Note: the PDK is modified. The flow below ran on ASAP7 with modified .lib files, in which the cells' delays, pin capacitances and power were randomly rescaled. The results are therefore not those of the original ASAP7. The other PDK files (.lef, .gds, wire RC) are unchanged.

===== src/rtl/cpu_clock_scheduler_pkg.sv =====
// Shared encodings for the CPU clock scheduler: front-panel mode select and scheduler state.
package cpu_clock_scheduler_pkg;

  typedef enum logic [1:0] {
    MODE_SLOW  = 2'b00,
    MODE_FULL  = 2'b01,
    MODE_STEP  = 2'b10,
    MODE_PAUSE = 2'b11
  } mode_e;

  typedef enum logic [1:0] {
    ST_RUN    = 2'b00,
    ST_STEP   = 2'b01,
    ST_PAUSE  = 2'b10,
    ST_HALTED = 2'b11
  } state_e;

  function automatic state_e mode_target(input mode_e m);
    case (m)
      MODE_STEP:  return ST_STEP;
      MODE_PAUSE: return ST_PAUSE;
      default:    return ST_RUN;
    endcase
  endfunction

endpackage


===== src/rtl/cpu_clock_scheduler_button_debounce.sv =====
// Push-button front end: 2-flop synchronizer, stability debounce, one-cycle pulse on accepted press.
module button_debounce #(
  parameter int unsigned DEBOUNCE = 100000
) (
  input  logic clk,
  input  logic rst,
  input  logic btn,
  output logic rise
);

  localparam logic [31:0] DEB_LAST = 32'(DEBOUNCE - 1);

  logic        sync1;
  logic        sync2;
  logic        level;
  logic        level_d;
  logic [31:0] cnt;

  always_ff @(posedge clk) begin
    if (rst) begin
      sync1   <= 1'b0;
      sync2   <= 1'b0;
      level   <= 1'b0;
      level_d <= 1'b0;
      cnt     <= '0;
    end else begin
      sync1   <= btn;
      sync2   <= sync1;
      level_d <= level;
      // Any sample agreeing with the accepted level restarts the stability window.
      if (sync2 != level) begin
        if (cnt == DEB_LAST) begin
          level <= sync2;
          cnt   <= '0;
        end else begin
          cnt <= cnt + 32'd1;
        end
      end else begin
        cnt <= '0;
      end
    end
  end

  assign rise = level & ~level_d;

endmodule


===== src/rtl/cpu_clock_scheduler.sv =====
// Generates the pipeline clock-enable from the board clock in slow/full/step/pause modes with sticky halt.
module cpu_clock_scheduler
  import cpu_clock_scheduler_pkg::*;
#(
  parameter int unsigned DIV_SLOW = 50000,
  parameter int unsigned DEBOUNCE = 100000
) (
  input  logic        primitive_clk,
  input  logic        rst,
  input  logic [1:0]  mode,
  input  logic        step_btn,
  input  logic        halt,
  input  logic        resume,
  output logic        cpu_en,
  output logic [1:0]  sched_state,
  output logic [31:0] step_count
);

  localparam logic [31:0] DIV_LAST = 32'(DIV_SLOW - 1);

  state_e      state;
  state_e      state_nxt;
  mode_e       mode_in;
  mode_e       mode_q;
  logic [31:0] div_cnt;
  logic        step_req;
  logic        run_slow;
  logic        div_due;
  logic        en_nxt;

  assign mode_in = mode_e'(mode);

  button_debounce #(.DEBOUNCE(DEBOUNCE)) u_step_btn (
    .clk  (primitive_clk),
    .rst  (rst),
    .btn  (step_btn),
    .rise (step_req)
  );

  always_ff @(posedge primitive_clk) begin
    if (rst) begin
      state <= ST_PAUSE;
      mode_q <= MODE_SLOW;
    end else begin
      state <= state_nxt;
      mode_q <= mode_in;
    end
  end

  // Enable qualification uses the registered state/mode, so a pulse due this
  // cycle is issued under the old state even when halt or mode changes now.
  always_comb begin
    state_nxt = mode_target(mode_in);
    run_slow  = 1'b0;
    div_due   = 1'b0;
    en_nxt    = 1'b0;
    if (halt || (state == ST_HALTED && !resume)) begin
      state_nxt = ST_HALTED;
    end
    case (state)
      ST_RUN: begin
        run_slow = (mode_q == MODE_SLOW);
        div_due  = run_slow && (div_cnt == DIV_LAST);
        en_nxt   = (mode_q == MODE_FULL) || div_due;
      end
      ST_STEP: en_nxt = step_req;
      default: en_nxt = 1'b0;
    endcase
  end

  always_ff @(posedge primitive_clk) begin
    if (rst) begin
      div_cnt    <= '0;
      cpu_en     <= 1'b0;
      step_count <= '0;
    end else begin
      if (run_slow && !div_due) begin
        div_cnt <= div_cnt + 32'd1;
      end else begin
        div_cnt <= '0;
      end
      cpu_en     <= en_nxt;
      step_count <= step_count + 32'(cpu_en);
    end
  end

  assign sched_state = state;

endmodule


===== config.mk =====
export PLATFORM = asap7
export DESIGN_NAME = cpu_clock_scheduler
export DESIGN_NICKNAME = d
export VERILOG_FILES = /design/src/rtl/cpu_clock_scheduler_pkg.sv /design/src/rtl/cpu_clock_scheduler_button_debounce.sv /design/src/rtl/cpu_clock_scheduler.sv
export SDC_FILE = /design/constraint.sdc
export NUM_CORES = 1
export LEC_CHECK = 0
export BUFFER_PORTS_ARGS = -buffer_cell BUFx2_ASAP7_75t_R
export CAP_MARGIN = 20
export CORE_ASPECT_RATIO = 1.25
export CORE_MARGIN = 2
export CORE_UTILIZATION = 40
export CORNER = TC
export CTS_BUF_LIST = BUFx4_ASAP7_75t_R
export DETAILED_ROUTE_END_ITERATION = 10
export GPL_ROUTABILITY_DRIVEN = 0
export PLACE_DENSITY = 0.67
export SYNTH_ARGS = -nofsm -noshare
export SYNTH_HDL_FRONTEND = slang
export SYNTH_HIERARCHICAL = 1
export SYNTH_MINIMUM_KEEP_SIZE = 0
export SYNTH_SLANG_ARGS = --single-unit
export TC_NLDM_LIB_FILES = /design/modified/asap7sc7p5t_AO_RVT_TT_nldm_211120.lib /design/modified/asap7sc7p5t_INVBUF_RVT_TT_nldm_220122.lib /design/modified/asap7sc7p5t_OA_RVT_TT_nldm_211120.lib /design/modified/asap7sc7p5t_SIMPLE_RVT_TT_nldm_211120.lib /design/modified/asap7sc7p5t_SEQ_RVT_TT_nldm_220123.lib

===== constraint.sdc =====
# times in ps, capacitances in fF
create_clock -name primitive_clk -period 340 [get_ports primitive_clk]
set_input_delay 17 -clock primitive_clk [delete_from_list [all_inputs] [get_ports primitive_clk]]
set_output_delay 17 -clock primitive_clk [all_outputs]
set_load 5 [all_outputs]

===== asap7_excerpts/config.mk =====
# From asap7/config.mk (excerpt)
# The design's config.mk overrides what is set with ?=.
export DONT_USE_CELLS          = *x1p*_ASAP7* *xp*_ASAP7*
export DONT_USE_CELLS          += SDF* ICG*
export MIN_ROUTING_LAYER       ?= M2
export MIN_CLK_ROUTING_LAYER   ?= M4
export MAX_ROUTING_LAYER       ?= M7

===== asap7_excerpts/tech.lef =====
# From asap7/lef/asap7_tech_1x_201209.lef (excerpt)
LAYER M1
  TYPE ROUTING ;
  DIRECTION VERTICAL ;
  PITCH 0.036 ;
  WIDTH 0.018 ;
END M1
LAYER M2
  TYPE ROUTING ;
  DIRECTION HORIZONTAL ;
  WIDTH 0.018 ;
  PITCH 0.045 0.036 ;
END M2
LAYER M3
  TYPE ROUTING ;
  DIRECTION VERTICAL ;
  PITCH 0.036 ;
  WIDTH 0.018 ;
END M3
LAYER M4
  TYPE ROUTING ;
  DIRECTION HORIZONTAL ;
  PITCH 0.048 ;
  WIDTH 0.024 ;
END M4
LAYER M5
  TYPE ROUTING ;
  DIRECTION VERTICAL ;
  PITCH 0.048 ;
  WIDTH 0.024 ;
END M5
LAYER M6
  TYPE ROUTING ;
  DIRECTION HORIZONTAL ;
  PITCH 0.064 ;
  WIDTH 0.032 ;
END M6
LAYER M7
  TYPE ROUTING ;
  DIRECTION VERTICAL ;
  PITCH 0.064 ;
  WIDTH 0.032 ;
  TYPE ROUTING ;
  DIRECTION VERTICAL ;
END M7
# From asap7/lef/asap7sc7p5t_28_R_1x_220121a.lef (excerpt)
SITE asap7sc7p5t
  CLASS CORE ;
  SIZE 0.054 BY 0.270 ;
END asap7sc7p5t

===== asap7_excerpts/setRC.tcl =====
# From asap7/setRC.tcl (excerpt)
# kohm/um and fF/um, for estimates until the routed wires are extracted.
set_layer_rc -layer M2 -resistance 4.62311E-02 -capacitance 1.84542E-01
set_layer_rc -layer M3 -resistance 3.63251E-02 -capacitance 1.53955E-01
set_layer_rc -layer M4 -resistance 2.03083E-02 -capacitance 1.89434E-01
set_layer_rc -layer M5 -resistance 1.93005E-02 -capacitance 1.71593E-01
set_layer_rc -layer M6 -resistance 1.18619E-02 -capacitance 1.76146E-01
set_layer_rc -layer M7 -resistance 1.25311E-02 -capacitance 1.47030E-01
set_wire_rc -signal -resistance 3.23151E-02 -capacitance 1.73323E-01
set_wire_rc -clock -resistance 5.13971E-02 -capacitance 1.44549E-01

===== asap7_excerpts/modified/cells.lib =====
/* Modified .lib (not the original ASAP7 values) */
/* Excerpt of the modified library that the flow read. Cells: for some kinds of gate, the type with
   the most total area after synthesis (run 1). It also covers part of the worst setup path after
   synthesis (run 1). Some of that path's arcs have their delay table, with only the index points
   near the path's slews and loads. Of an arc's conditions, only those that set its delay on the
   path are kept. The other tables are samples, cut to their first index points. All files have the
   units and conditions of the first. Other cells, attributes and tables are omitted. */
/* /design/modified/asap7sc7p5t_AO_RVT_TT_nldm_211120.lib (modified) */
library (asap7sc7p5t_AO_RVT_TT_nldm_211120) {
  delay_model : table_lookup;
  capacitive_load_unit (1,ff);
  leakage_power_unit : "1pW";
  time_unit : "1ps";
  voltage_unit : "1V";
  nom_voltage : 0.7;
  lu_table_template (delay_template_7x7_x1) {
    variable_1 : input_net_transition;
    variable_2 : total_output_net_capacitance;
  }
  cell (AOI211x1_ASAP7_75t_R) {
    area : 0.17496;
    leakage_power () {
      value : 71.8951;
    }
    pin (Y) {
      direction : output;
      function : "(!A1 * !B * !C) + (!A2 * !B * !C)";
      max_capacitance : 46.08;
      timing () {
        related_pin : "A1";
        timing_sense : negative_unate;
        timing_type : combinational;
        cell_rise (delay_template_7x7_x1) {
          index_1 ("5, 10");
          index_2 ("0.72, 1.44");
          values ( \
            "13.1522, 17.3066", \
            "14.4422, 18.6077" \
          );
        }
      }
    }
    pin (A1) {
      direction : input;
      capacitance : 0.969195;
    }
    pin (A2) {
      direction : input;
      capacitance : 1.06797;
    }
    pin (B) {
      direction : input;
      capacitance : 1.03919;
    }
    pin (C) {
      direction : input;
      capacitance : 1.13774;
    }
  }
}
/* /design/modified/asap7sc7p5t_INVBUF_RVT_TT_nldm_220122.lib (modified) */
library (asap7sc7p5t_INVBUF_RVT_TT_nldm_211120) {
  lu_table_template (delay_template_7x7_x1) {
    variable_1 : input_net_transition;
    variable_2 : total_output_net_capacitance;
  }
  cell (BUFx2_ASAP7_75t_R) {
    area : 0.0729;
    leakage_power () {
      value : 92.7697;
    }
    pin (Y) {
      direction : output;
      function : "A";
      max_capacitance : 92.16;
    }
    pin (A) {
      direction : input;
      capacitance : 0.625106;
    }
  }
  cell (BUFx6f_ASAP7_75t_R) {
    area : 0.1458;
    pin (Y) {
      direction : output;
      function : "A";
      max_capacitance : 184.32;
      timing () {
        related_pin : "A";
        timing_sense : positive_unate;
        timing_type : combinational;
        cell_fall (delay_template_7x7_x1) {
          index_1 ("10, 20, 40, 80");
          index_2 ("2.88, 5.76");
          values ( \
            "16.0941, 18.1419", \
            "19.347, 21.3658", \
            "24.8191, 26.9381", \
            "32.3764, 34.6831" \
          );
        }
      }
    }
    pin (A) {
      direction : input;
      capacitance : 1.40736;
    }
  }
  cell (INVx1_ASAP7_75t_R) {
    area : 0.04374;
    leakage_power () {
      value : 63.9485;
    }
    pin (Y) {
      direction : output;
      function : "!A";
      max_capacitance : 46.08;
      timing () {
        related_pin : "A";
        timing_sense : negative_unate;
        timing_type : combinational;
        cell_rise (delay_template_7x7_x1) {
          index_1 ("5, 10");
          index_2 ("0.72, 1.44, 2.88");
          values ( \
            "5.87108, 8.36506, 13.2392", \
            "7.39446, 9.87351, 14.716" \
          );
        }
      }
    }
    pin (A) {
      direction : input;
      capacitance : 0.750113;
    }
  }
}
/* /design/modified/asap7sc7p5t_OA_RVT_TT_nldm_211120.lib (modified) */
library (asap7sc7p5t_OA_RVT_TT_nldm_211120) {
  lu_table_template (delay_template_7x7_x1) {
    variable_1 : input_net_transition;
    variable_2 : total_output_net_capacitance;
  }
  cell (OA211x2_ASAP7_75t_R) {
    area : 0.11664;
    pin (Y) {
      direction : output;
      function : "(A1 * B * C) + (A2 * B * C)";
      max_capacitance : 92.16;
      timing () {
        related_pin : "C";
        timing_sense : positive_unate;
        timing_type : combinational;
        when : "(A1 * A2 * B)";
        cell_fall (delay_template_7x7_x1) {
          index_1 ("5, 10");
          index_2 ("1.44, 2.88");
          values ( \
            "32.5651, 36.1334", \
            "34.0102, 37.5992" \
          );
        }
      }
    }
    pin (A1) {
      direction : input;
      capacitance : 0.468568;
    }
    pin (A2) {
      direction : input;
      capacitance : 0.496232;
    }
    pin (B) {
      direction : input;
      capacitance : 0.37806;
    }
    pin (C) {
      direction : input;
      capacitance : 0.388276;
    }
  }
  cell (OAI21x1_ASAP7_75t_R) {
    area : 0.11664;
    leakage_power () {
      value : 91.0553;
    }
    pin (Y) {
      direction : output;
      function : "(!A1 * !A2) + (!B)";
      max_capacitance : 46.08;
    }
    pin (A1) {
      direction : input;
      capacitance : 1.0679;
    }
    pin (A2) {
      direction : input;
      capacitance : 0.914397;
    }
    pin (B) {
      direction : input;
      capacitance : 1.20066;
    }
  }
}
/* /design/modified/asap7sc7p5t_SIMPLE_RVT_TT_nldm_211120.lib (modified) */
library (asap7sc7p5t_SIMPLE_RVT_TT_nldm_211120) {
  lu_table_template (delay_template_7x7_x1) {
    variable_1 : input_net_transition;
    variable_2 : total_output_net_capacitance;
  }
  power_lut_template (power_template_7x7_x1) {
    variable_1 : input_transition_time;
    variable_2 : total_output_net_capacitance;
  }
  cell (AND3x1_ASAP7_75t_R) {
    area : 0.08748;
    leakage_power () {
      value : 113.859;
    }
    pin (Y) {
      direction : output;
      function : "(A * B * C)";
      max_capacitance : 46.08;
      internal_power () {
        related_pin : "C";
        rise_power (power_template_7x7_x1) {
          index_1 ("5, 10");
          index_2 ("0.72, 1.44");
          values ( \
            "0.144225, 0.150516", \
            "0.139482, 0.145485" \
          );
        }
      }
    }
    pin (A) {
      direction : input;
      capacitance : 0.53078;
    }
    pin (B) {
      direction : input;
      capacitance : 0.497714;
    }
    pin (C) {
      direction : input;
      capacitance : 0.497061;
    }
  }
  cell (AND5x2_ASAP7_75t_R) {
    area : 0.2916;
    pin (Y) {
      direction : output;
      function : "(A * B * C * D * E)";
      max_capacitance : 368.64;
      timing () {
        related_pin : "C";
        timing_sense : positive_unate;
        timing_type : combinational;
        cell_rise (delay_template_7x7_x1) {
          index_1 ("10, 20, 40, 80");
          index_2 ("5.76, 11.52");
          values ( \
            "55.8982, 70.8632", \
            "58.3674, 73.3312", \
            "62.7306, 77.6929", \
            "69.6791, 84.975" \
          );
        }
      }
    }
    pin (A) {
      direction : input;
      capacitance : 0.897674;
    }
    pin (B) {
      direction : input;
      capacitance : 0.854074;
    }
    pin (C) {
      direction : input;
      capacitance : 0.880036;
    }
    pin (D) {
      direction : input;
      capacitance : 0.852856;
    }
    pin (E) {
      direction : input;
      capacitance : 0.841441;
    }
  }
  cell (NAND2x1_ASAP7_75t_R) {
    area : 0.08748;
    leakage_power () {
      value : 85.7614;
    }
    pin (Y) {
      direction : output;
      function : "(!A) + (!B)";
      max_capacitance : 46.08;
      timing () {
        related_pin : "A";
        timing_sense : negative_unate;
        timing_type : combinational;
        cell_rise (delay_template_7x7_x1) {
          index_1 ("5, 10, 20");
          index_2 ("0.72, 1.44, 2.88");
          values ( \
            "9.85825, 12.6742, 18.1667", \
            "11.4879, 14.3963, 19.8704", \
            "14.9632, 17.8168, 23.3587" \
          );
        }
      }
      internal_power () {
        related_pin : "B";
        rise_power (power_template_7x7_x1) {
          index_1 ("5, 10");
          index_2 ("0.72, 1.44, 2.88");
          values ( \
            "0.236552, 0.245962, 0.253583", \
            "0.227246, 0.234618, 0.243146" \
          );
        }
      }
    }
    pin (A) {
      direction : input;
      capacitance : 0.930772;
    }
    pin (B) {
      direction : input;
      capacitance : 0.930911;
    }
  }
  cell (NOR2x1_ASAP7_75t_R) {
    area : 0.08748;
    leakage_power () {
      value : 79.6009;
    }
    pin (Y) {
      direction : output;
      function : "(!A * !B)";
      max_capacitance : 46.08;
    }
    pin (A) {
      direction : input;
      capacitance : 1.1015;
    }
    pin (B) {
      direction : input;
      capacitance : 1.1189;
    }
  }
  cell (NOR3x2_ASAP7_75t_R) {
    area : 0.2916;
    pin (Y) {
      direction : output;
      function : "(!A * !B * !C)";
      max_capacitance : 92.16;
      timing () {
        related_pin : "C";
        timing_sense : negative_unate;
        timing_type : combinational;
        cell_fall (delay_template_7x7_x1) {
          index_1 ("20, 40");
          index_2 ("2.88, 5.76");
          values ( \
            "18.8774, 23.6162", \
            "25.1122, 30.5607" \
          );
        }
      }
    }
    pin (A) {
      direction : input;
      capacitance : 2.92914;
    }
    pin (B) {
      direction : input;
      capacitance : 2.86455;
    }
    pin (C) {
      direction : input;
      capacitance : 2.64251;
    }
  }
  cell (OR4x1_ASAP7_75t_R) {
    area : 0.10206;
    leakage_power () {
      value : 76.3911;
    }
    pin (Y) {
      direction : output;
      function : "(A) + (B) + (C) + (D)";
      max_capacitance : 46.08;
      timing () {
        related_pin : "A";
        timing_sense : positive_unate;
        timing_type : combinational;
        cell_rise (delay_template_7x7_x1) {
          index_1 ("5, 10");
          index_2 ("0.72, 1.44, 2.88");
          values ( \
            "11.2021, 13.7466, 18.5797", \
            "12.6089, 15.1414, 19.9789" \
          );
        }
      }
    }
    pin (A) {
      direction : input;
      capacitance : 0.691563;
    }
    pin (B) {
      direction : input;
      capacitance : 0.640152;
    }
    pin (C) {
      direction : input;
      capacitance : 0.635421;
    }
    pin (D) {
      direction : input;
      capacitance : 0.657989;
    }
  }
  cell (XOR2x2_ASAP7_75t_R) {
    area : 0.16038;
    leakage_power () {
      value : 186.65;
    }
    pin (Y) {
      direction : output;
      function : "(A * !B) + (!A * B)";
      max_capacitance : 92.16;
      timing () {
        related_pin : "A";
        timing_sense : positive_unate;
        timing_type : combinational;
        when : "!B";
        cell_rise (delay_template_7x7_x1) {
          index_1 ("5, 10, 20");
          index_2 ("1.44, 2.88");
          values ( \
            "15.2302, 17.8132", \
            "16.0278, 18.609", \
            "17.5067, 20.0758" \
          );
        }
      }
    }
    pin (A) {
      direction : input;
      capacitance : 0.930045;
    }
    pin (B) {
      direction : input;
      capacitance : 0.981751;
    }
  }
}
/* /design/modified/asap7sc7p5t_SEQ_RVT_TT_nldm_220123.lib (modified) */
library (asap7sc7p5t_SEQ_RVT_TT_nldm_220123) {
  lu_table_template (delay_template_7x7) {
    variable_1 : input_net_transition;
    variable_2 : total_output_net_capacitance;
  }
  power_lut_template (passive_power_template_7x1) {
    variable_1 : input_transition_time;
  }
  cell (DFFHQNx1_ASAP7_75t_R) {
    area : 0.2916;
    leakage_power () {
      value : 261.9;
    }
    pin (QN) {
      direction : output;
      function : "IQN";
      max_capacitance : 46.08;
      timing () {
        related_pin : "CLK";
        timing_sense : non_unate;
        timing_type : rising_edge;
        cell_rise (delay_template_7x7) {
          index_1 ("5, 10");
          index_2 ("2.88, 5.76, 11.52");
          values ( \
            "38.2047, 46.7216, 61.8478", \
            "39.3138, 47.8295, 62.9558" \
          );
        }
      }
    }
    pin (CLK) {
      direction : input;
      capacitance : 0.465241;
      internal_power () {
        when : "(!D * !QN)";
        fall_power (passive_power_template_7x1) {
          index_1 ("5, 10, 20");
          values ( \
            "0.602529, 0.598925, 0.592731" \
          );
        }
      }
    }
    pin (D) {
      direction : input;
      capacitance : 0.547646;
    }
    ff (IQN,IQNN) {
      clocked_on : "CLK";
      next_state : "!D";
    }
  }
}

The following results are with the modified .lib, not the original.
== Word level (Yosys, flattened, before mapping) ==
Index checks and enable logic that the tools add are counted.
Storage, ports and cells
  input port bits: 7
  latch bits: 0
  register bits: 105
  memory bits (writable): 0
  logic and storage cells: 44
  memory bits (read-only): 0
  output and inout bits: 35
  memories: 0
Cells by class
  shift-type cells: 0
  eq/ne operators: 8
  multiply operators: 0
  bitwise gates (word level): 4
  mux-type cells: 5
  $lt $le $gt $ge: 0
  reductions and logical operators: 13
  $add $sub $neg: 3
  divide/modulo/power cells: 0
Operators by type and width (number)
  $add A32 B1 Y32 const B: 2
  $add A32 B1 Y32: 1
  $eq A32 B16 Y1 const B: 1
  $eq A32 B17 Y1 const B: 1
  $eq A2 B2 Y1 const B: 3
  $eq A2 B1 Y1 const B: 2
  $logic_not A2 Y1: 2
  $pmux W2 S2: 1
  $reduce_or A2 Y1: 2
  $logic_and A1 B1 Y1: 3
  $mux W1: 3
  $not A1 Y1: 3
  $reduce_or A3 Y1: 1
  $logic_not A1 Y1: 2
  $logic_or A1 B1 Y1: 2
  $pmux W1 S2: 1
  $reduce_and A2 Y1: 1
  $and A1 B1 Y1: 1
  $ne A1 B1 Y1: 1

== Longest topological paths before layout ==
Gate-level depths: netlist (run 1).
  depth after elaboration: 7
  gate-level depth with buffers: 8

== Hierarchy ==
Netlist (run 1), hierarchy kept.
By module, submodules not included
  cpu_clock_scheduler: area each 45.781 µm², times used 1, seq. area each 20.120 µm², cells an instance 347
  button_debounce: area each 24.232 µm², times used 1, seq. area each 10.498 µm², cells an instance 174

== Worst setup path before layout (run 1) ==
No wires, ideal clock.
  path type: register to register
  from: register u_step_btn.cnt[23]
  to: register u_step_btn.cnt[24]
  data required time: 337.0 ps
  arrival time: 274.9 ps
  cell stages (with the launch flop): 8
  setup time: 3.0 ps
  period minus slack after synthesis: 278.0 ps
  setup slack: 62.0 ps
  path through: DFFHQNx1 AND4x1 AND5x1 AND5x2 NOR3x2 BUFx6f OA211x2 BUFx6f
Between the ends
  longest elaborated chain between the ends: 2
RTL lines
  start, declared: line cpu_clock_scheduler_button_debounce.sv:17  | logic [31:0] cnt;
  start signal, assigned: line cpu_clock_scheduler_button_debounce.sv:36  | cnt <= cnt + 32'd1;
  branches (longest 2 deep; another with $add A32 B1 Y32)
Several ways; the timed one is not identified.
A chain may end at the register's enable or synchronous reset.

== Worst setup path after layout (run 1) ==
  from: register u_step_btn.cnt[23]
  to: register u_step_btn.cnt[29]
The elaborated chain is that of the path after synthesis.

== Use of the excerpt's cells after synthesis (run 1) ==
Cells by type
  DFFHQNx1: number 105, total area 30.618 µm²
  AND3x1: number 56, total area 4.899 µm²
  NAND2x1: number 46, total area 4.024 µm²
  OR4x1: number 39, total area 3.980 µm²
  OAI21x1: number 20, total area 2.333 µm²
  XOR2x2: number 14, total area 2.245 µm²
  INVx1: number 49, total area 2.143 µm²
  OA211x2: number 17, total area 1.983 µm²
  BUFx2: number 20, total area 1.458 µm²
  BUFx6f: number 8, total area 1.166 µm²
  NOR2x1: number 12, total area 1.050 µm²
  AOI211x1: number 4, total area 0.700 µm²
  NOR3x2: number 2, total area 0.583 µm²
  AND5x2: number 1, total area 0.292 µm²
  types not in the excerpt (16): number 128, total area 12.539 µm²
  all cells: number 521, total area 70.013 µm²

== Cell delays on the worst setup path before layout (run 1) ==
No wires, ideal clock.
Start of the path
  path type: register to register
  clock arrival at the launching flip-flop: 0.0 ps
Arc by arc
  DFFHQNx1: arc CLK->QN, edge in and out rise->rise, slew at the input 0.0 ps, fanout 6, output load 4.36 fF, arc delay 41.5 ps
  AND4x1: arc B->Y, edge in and out rise->rise, slew at the input 31.6 ps, fanout 1, output load 0.45 fF, arc delay 36.8 ps
  AND5x1: arc E->Y, edge in and out rise->rise, slew at the input 14.5 ps, fanout 1, output load 0.88 fF, arc delay 48.3 ps
  AND5x2: arc C->Y, edge in and out rise->rise, slew at the input 20.7 ps, fanout 3, output load 3.94 fF, arc delay 53.8 ps
  NOR3x2: arc C->Y, edge in and out rise->fall, slew at the input 31.2 ps, fanout 5, output load 3.42 fF, arc delay 23.3 ps
  BUFx6f: arc A->Y, edge in and out fall->fall, slew at the input 25.0 ps, fanout 10, output load 4.57 fF, arc delay 21.9 ps
  OA211x2: arc C->Y, edge in and out fall->fall, slew at the input 9.4 ps, fanout 1, output load 1.41 fF, arc delay 33.7 ps
  BUFx6f: arc A->Y, edge in and out fall->fall, slew at the input 13.6 ps, fanout 1, output load 0.54 fF, arc delay 15.6 ps
At the end point
  arrival time: 274.9 ps
  data required time: 337.0 ps
  setup slack: 62.0 ps

The following results are with the modified .lib, not the original.
==> results.sh, run 1 <==
export IMPL_status="finished clean"
export IMPL_dp_cells=641
export IMPL_yosys_area_top_type_share=0.437
export IMPL_cts_resized=0
export IMPL_yosys_top_cells_area="DFFHQNx1 (44%), AND3x1 (7.0%), NAND2x1 (5.7%)"
export IMPL_start_util=0.408
export IMPL_cts_hold_fix_buffers=10
export IMPL_drt_wl_total_um=1230
export IMPL_avgSynthCellArea_um2=0.134
export IMPL_netlist_area_um2=70.0
export IMPL_critical_path_max_fanout=32
export IMPL_tightest_slew_ps=117
export IMPL_vias=4560
export IMPL_cts_sinks=105
export IMPL_worstHoldPathType="primary input to flip-flop"
export IMPL_grt_first_pass_wirelength_um=2000
export IMPL_grt_max_degree=33
export IMPL_antennaDiodeCount=0
export IMPL_grt_overflow=0
export IMPL_synth_cells=521
export IMPL_final_util=0.440
export IMPL_synth_top_cell_by_area="DFFHQNx1"
export IMPL_clock_path_buffers=2
export IMPL_clock_skew_ps=4.81
export IMPL_stdcell_count=667
export IMPL_drtIter0Drc=169
export IMPL_fp_dieW_um=15.8
export IMPL_route_detailed_drc=0
export IMPL_dp_slack_ps=41.4
export IMPL_synth_nets=528
export IMPL_vias_per_cell=6.84
export IMPL_power_leakage_nw=66.7
export IMPL_clk_insertion_delay_late_ps=62
export IMPL_cp_required_ps=397
export IMPL_grt_use_total=0.0507
export IMPL_synth_most_common_cell="DFFHQNx1"
export IMPL_drive_gt1_frac=0.288
export IMPL_grt_pass1_vias=4267
export IMPL_port_buffers=41
export IMPL_yosys_register_bits=105
export IMPL_cp_arrival_ps=363
export IMPL_cts_made_buffers=9
export IMPL_area_growth_pct=7.85
export IMPL_fin_crit_ps=306
export IMPL_firstDrtPassIters=4
export IMPL_peakVddDrop_mv=2.28
export IMPL_io_pins=42
export IMPL_slew_headroom=0.634
export IMPL_cts_tree="done"
export IMPL_power_density_nw_per_um2=7870
export IMPL_post_cts_setup_buffer_count=0
export IMPL_clk_pin_slew_ps=27
export IMPL_maxCapViolations=0
export IMPL_synth_top_cells_by_count="DFFHQNx1 (105), AND3x1 (56), INVx1 (49)"
export IMPL_setup_tns_ps=0
export IMPL_ys_warnings_count=33
export IMPL_fmax_mhz=3270
export IMPL_finalCritPeriodShare=0.899
export IMPL_synth_yosys_seq_area_share=0.437
export IMPL_hold_violations=0
export IMPL_core_area_um2=172
export IMPL_finalSetupViolations=0
export IMPL_worst_setup_path_type="flip-flop to flip-flop"
export IMPL_rsz0062_at_grt="false"
export IMPL_rows=54
export IMPL_final_nets=561
export IMPL_critPathLaunchType="flip-flop"
export IMPL_ys_flop_type="DFFHQNx1"
export IMPL_chipHeight_um=18.8
export IMPL_timing_final_ws_setup_ps=34.3
export IMPL_holdWs_ps=5.26
export IMPL_synth_cell_types=30
export IMPL_slew_violations=0
export IMPL_end_kind="flip-flop"
export IMPL_cts_root_buffer="BUFx4"
export IMPL_async_flop_share=0
export IMPL_die_area_um2=298
export IMPL_antenna_left=0
export IMPL_hpwlAfterDp_um=895
export IMPL_wl_per_cell_um=1.84
export IMPL_h_tree_depth=3
-- layout make-up --
cell class | count | area, um2
clock buffer | 9 | 0.919
clock inverter | 7 | 0.423
fill | 831 | 96.1
inverter | 49 | 2.14
multi-input combinational | 336 | 34.4
sequential | 105 | 30.6
tap | 108 | 3.15
timing repair buffer | 53 | 3.89
-- routing by layer --
metal | vias to the layer above | share of wire | track usage | routed length, um
M4 | 36 | 0.057 | 0.0127 | 70
M7 | - | 0 | 0 | 0
M2 | 2460 | 0.41 | 0.113 | 499
M3 | 203 | 0.52 | 0.105 | 632
M5 | 0 | 0.020 | 0.0153 | 24
M6 | 0 | 0 | 0 | 0
M1 | 1861 | - | - | -
-- path summary, 6_finish.rpt --
| check | startpoint | to | slack (ps) | depth (start not counted) |
|---|---|---|---|---|
| max reg2reg | u_step_btn/cnt[23]$_SDFF_PP0_ | u_step_btn/cnt[29]$_SDFF_PP0_ | 34 | 5 |
| max | u_step_btn/cnt[23]$_SDFF_PP0_ | u_step_btn/cnt[29]$_SDFF_PP0_ | 34 | 5 |
| min | mode[0] | sched_state[0]$_SDFF_PP0_ | 5 | 4 |
| min reg2reg | u_step_btn/sync1$_SDFF_PP0_ | u_step_btn/sync2$_SDFF_PP0_ | 31 | 1 |
-- through the flow --
stage               total power, mW  cell area (um2)
finish                        0.594             75.5
global route                  0.609             75.5
CTS                           0.597             75.5
detailed placement            0.414             73.4
global placement              0.414             73.4
floorplan                     0.411             70.0
-- cell usage in the layout, fill, tap and decap left out, drive strengths merged --
master / instances
DFFHQN: 105
BUF: 62
AND3: 57
INV: 56
NAND2: 46
OR4: 41
OR3: 37
AND2: 25
OR2: 23
OAI21: 20
OA211: 17
XOR2: 14
NOR2: 12
OR5: 12
AND4: 10
XNOR2: 7
AO21: 4
AOI211: 4
NOR3: 3
AND5: 3
AOI21: 1
-- state kept, by name (all words and copies together), names as in the netlist --
signal	cells
cpu_en	1
mode_q	2
u_step_btn/level	1
step_count	32
u_step_btn/sync2	1
sched_state	2
u_step_btn/level_d	1
div_cnt	32
u_step_btn/cnt	32
u_step_btn/sync1	1
-- power by group --
group | internal [mW] | total [mW] | switching (mW)
sequential | 0.382 | 0.383 | 0.00122
clock | 0.0742 | 0.194 | 0.120
combinational | 0.00810 | 0.0164 | 0.00825
total | 0.464 | 0.594 | 0.130
-- critical path, cell delays in order (launching register included) --
cell and delay (ps):
DFFHQNx1 49, AND4x1 39, AND5x1 50, AND5x2 55, NOR3x2 50, OA211x2 55
-- logic make-up after synthesis --
kind of cell | count (synthesis) | synth area share
xor+xnor | 21 | 0.0481
compound gates | 46 | 0.0783
simple gates | 269 | 0.364
flops | 105 | 0.437
buf+inv | 80 | 0.0718
(Power assumes the default switching activity.)
==> run 2: changes to the inputs <==
- PLACE_DENSITY: 0.67 -> default
- PLACE_DENSITY_LB_ADDON: default -> 0.12
The following results are with the modified .lib, not the original.
==> run 2 against run 1 <==
Global-route usage increased by 0.066 points. Sequential share of layout area unchanged. Sequential cell count unchanged. Die area unchanged. Register-to-register slack got worse by 2 ps. First-iteration DRC count decreased by 30%. Combinational power about the same. Fmax decreased by 0.65%. Final cell count unchanged. Clock-buffer cell count unchanged. Power about the same. Largest cell class unchanged.
==> results.sh, run 2 (same netlist as run 1, synthesis figures left out) <==
export IMPL_drt_wl_total_um=1240
export IMPL_setup_tns_ps=0
export IMPL_maxCapViolations=0
export IMPL_grt_overflow=0
export IMPL_critical_path_max_fanout=32
export IMPL_cts_root_buffer="BUFx4"
export IMPL_rsz0062_at_grt="false"
export IMPL_fmax_mhz=3250
export IMPL_wl_m3_um=611
export IMPL_post_cts_setup_buffer_count=0
export IMPL_critPathMaxStageDelay_ps=56
export IMPL_chipHeight_um=18.8
export IMPL_final_common_cell="DFFHQNx1"
export IMPL_critPathLaunchType="flip-flop"
export IMPL_tightest_slew_ps=113
export IMPL_slew_violations=0
export IMPL_h_tree_depth=3
export IMPL_timing_final_ws_setup_ps=32.3
export IMPL_cts_tree="done"
export IMPL_hpwlAfterDp_um=898
export IMPL_clk_pin_slew_ps=27
export IMPL_antenna_left=0
export IMPL_die_area_um2=298
export IMPL_filler_cell_count=868
export IMPL_power_leakage_nw=66.7
export IMPL_crit_slowest_cell="OA211x2"
export IMPL_finalCritPeriodShare=0.905
export IMPL_start_util=0.408
export IMPL_power_density_nw_per_um2=7880
export IMPL_final_nets=561
export IMPL_fin_crit_ps=308
export IMPL_core_area_um2=172
export IMPL_firstDrtPassIters=3
export IMPL_worstHoldPathType="primary input to flip-flop"
export IMPL_vias=4455
export IMPL_cp_required_ps=399
export IMPL_grt_first_pass_wirelength_um=2000
export IMPL_cts_sinks=105
export IMPL_cp_arrival_ps=366
export IMPL_reg_largest_list="div_cnt: 32 flops, step_count: 32 flops, u_step_btn/cnt: 32 flops"
export IMPL_vias_per_cell=6.68
export IMPL_end_kind="flip-flop"
export IMPL_peakVddDrop_mv=1.92
export IMPL_route_detailed_drc=0
export IMPL_io_pins=42
export IMPL_clk_insertion_delay_late_ps=62
export IMPL_clock_path_buffers=2
export IMPL_drtIter0Drc=118
export IMPL_dp_slack_ps=39.8
export IMPL_slew_headroom=0.646
export IMPL_rows=54
export IMPL_status="finished clean"
export IMPL_port_buffers=41
export IMPL_grt_max_degree=33
export IMPL_antennaDiodeCount=0
export IMPL_drive_gt1_frac=0.290
export IMPL_clock_skew_ps=5.21
export IMPL_area_growth_pct=7.85
export IMPL_cts_made_buffers=9
export IMPL_route_m4_wl_um=74
export IMPL_grt_pass1_vias=4292
export IMPL_finalSetupViolations=0
export IMPL_wl_m2_um=522
export IMPL_holdWs_ps=3.01
export IMPL_critPathTopFamily="simple AND/OR/NAND/NOR gates"
export IMPL_hold_violations=0
export IMPL_wl_per_cell_um=1.86
export IMPL_cp_num_buf_inv=0
export IMPL_grt_use_total=0.0514
export IMPL_final_cell_mix="DFFHQNx1 (105), AND3x1 (56), INVx1 (51), BUFx2 (51), NAND2x1 (46)"
export IMPL_worst_setup_path_type="flip-flop to flip-flop"
export IMPL_fp_dieW_um=15.8
export IMPL_path_cells="AND4x1 -> AND5x1 -> AND5x2 -> NOR3x2 -> OA211x2"
run 2: per-layer routing:
metal,vias to the layer above,track usage,share of wire
M1,1861,-,-
M2,2375,0.116,0.42
M3,175,0.105,0.49
M4,44,0.0114,0.060
M5,0,0.0176,0.024
M6,0,0,0
M7,-,0,0
run 2: metrics by stage:
| step | utilization | std cells | power (mW) | instance area (um2) |
|---|---|---|---|---|
| floorplan | - | 521 | 0.411 | 70.0 |
| global placement | 0.428 | 641 | 0.414 | 73.4 |
| detailed placement | 0.428 | 641 | 0.414 | 73.4 |
| CTS | 0.440 | 667 | 0.599 | 75.5 |
| global route | 0.440 | 667 | 0.610 | 75.5 |
| finish | 0.440 | 667 | 0.595 | 75.5 |
run 2: path summary, 6_finish.rpt:
kind,start,endpoint,slack [ps],depth (start not counted)
min reg2reg,u_step_btn/sync1$_SDFF_PP0_,u_step_btn/sync2$_SDFF_PP0_,31,1
max,u_step_btn/cnt[23]$_SDFF_PP0_,u_step_btn/cnt[24]$_SDFF_PP0_,32,5
max reg2reg,u_step_btn/cnt[23]$_SDFF_PP0_,u_step_btn/cnt[24]$_SDFF_PP0_,32,5
min,rst,u_step_btn/level_d$_SDFF_PP0_,3,3
run 2: where the power goes:
group / internal [mW] / switching [mW]
Clock: 0.0740 / 0.121
Combinational: 0.00810 / 0.00804
Sequential: 0.382 / 0.00123
run 2: worst min-delay path, stage by stage:
cell and delay, ps:
BUFx2 15, BUFx3 29, NOR2x1 13
run 2: layout make-up:
| cell class | count | area [um2] | share of cell area |
|---|---|---|---|
| clock inverters | 7 | 0.423 | 0.00560 |
| well taps | 108 | 3.15 | 0.0417 |
| flip-flops and latches | 105 | 30.6 | 0.405 |
| multi-input cells | 336 | 34.4 | 0.455 |
| repair buffers | 53 | 3.89 | 0.0516 |
| clock buffers | 9 | 0.919 | 0.0122 |
| inverters | 49 | 2.14 | 0.0284 |
run 2: what timing repair did:
action / CTS / global route
hold buffers: 10 / 0
resized for setup: 0 / 0
hold endpoints to repair: 5 / 0
endpoints found under the setup margin: 0 / 0
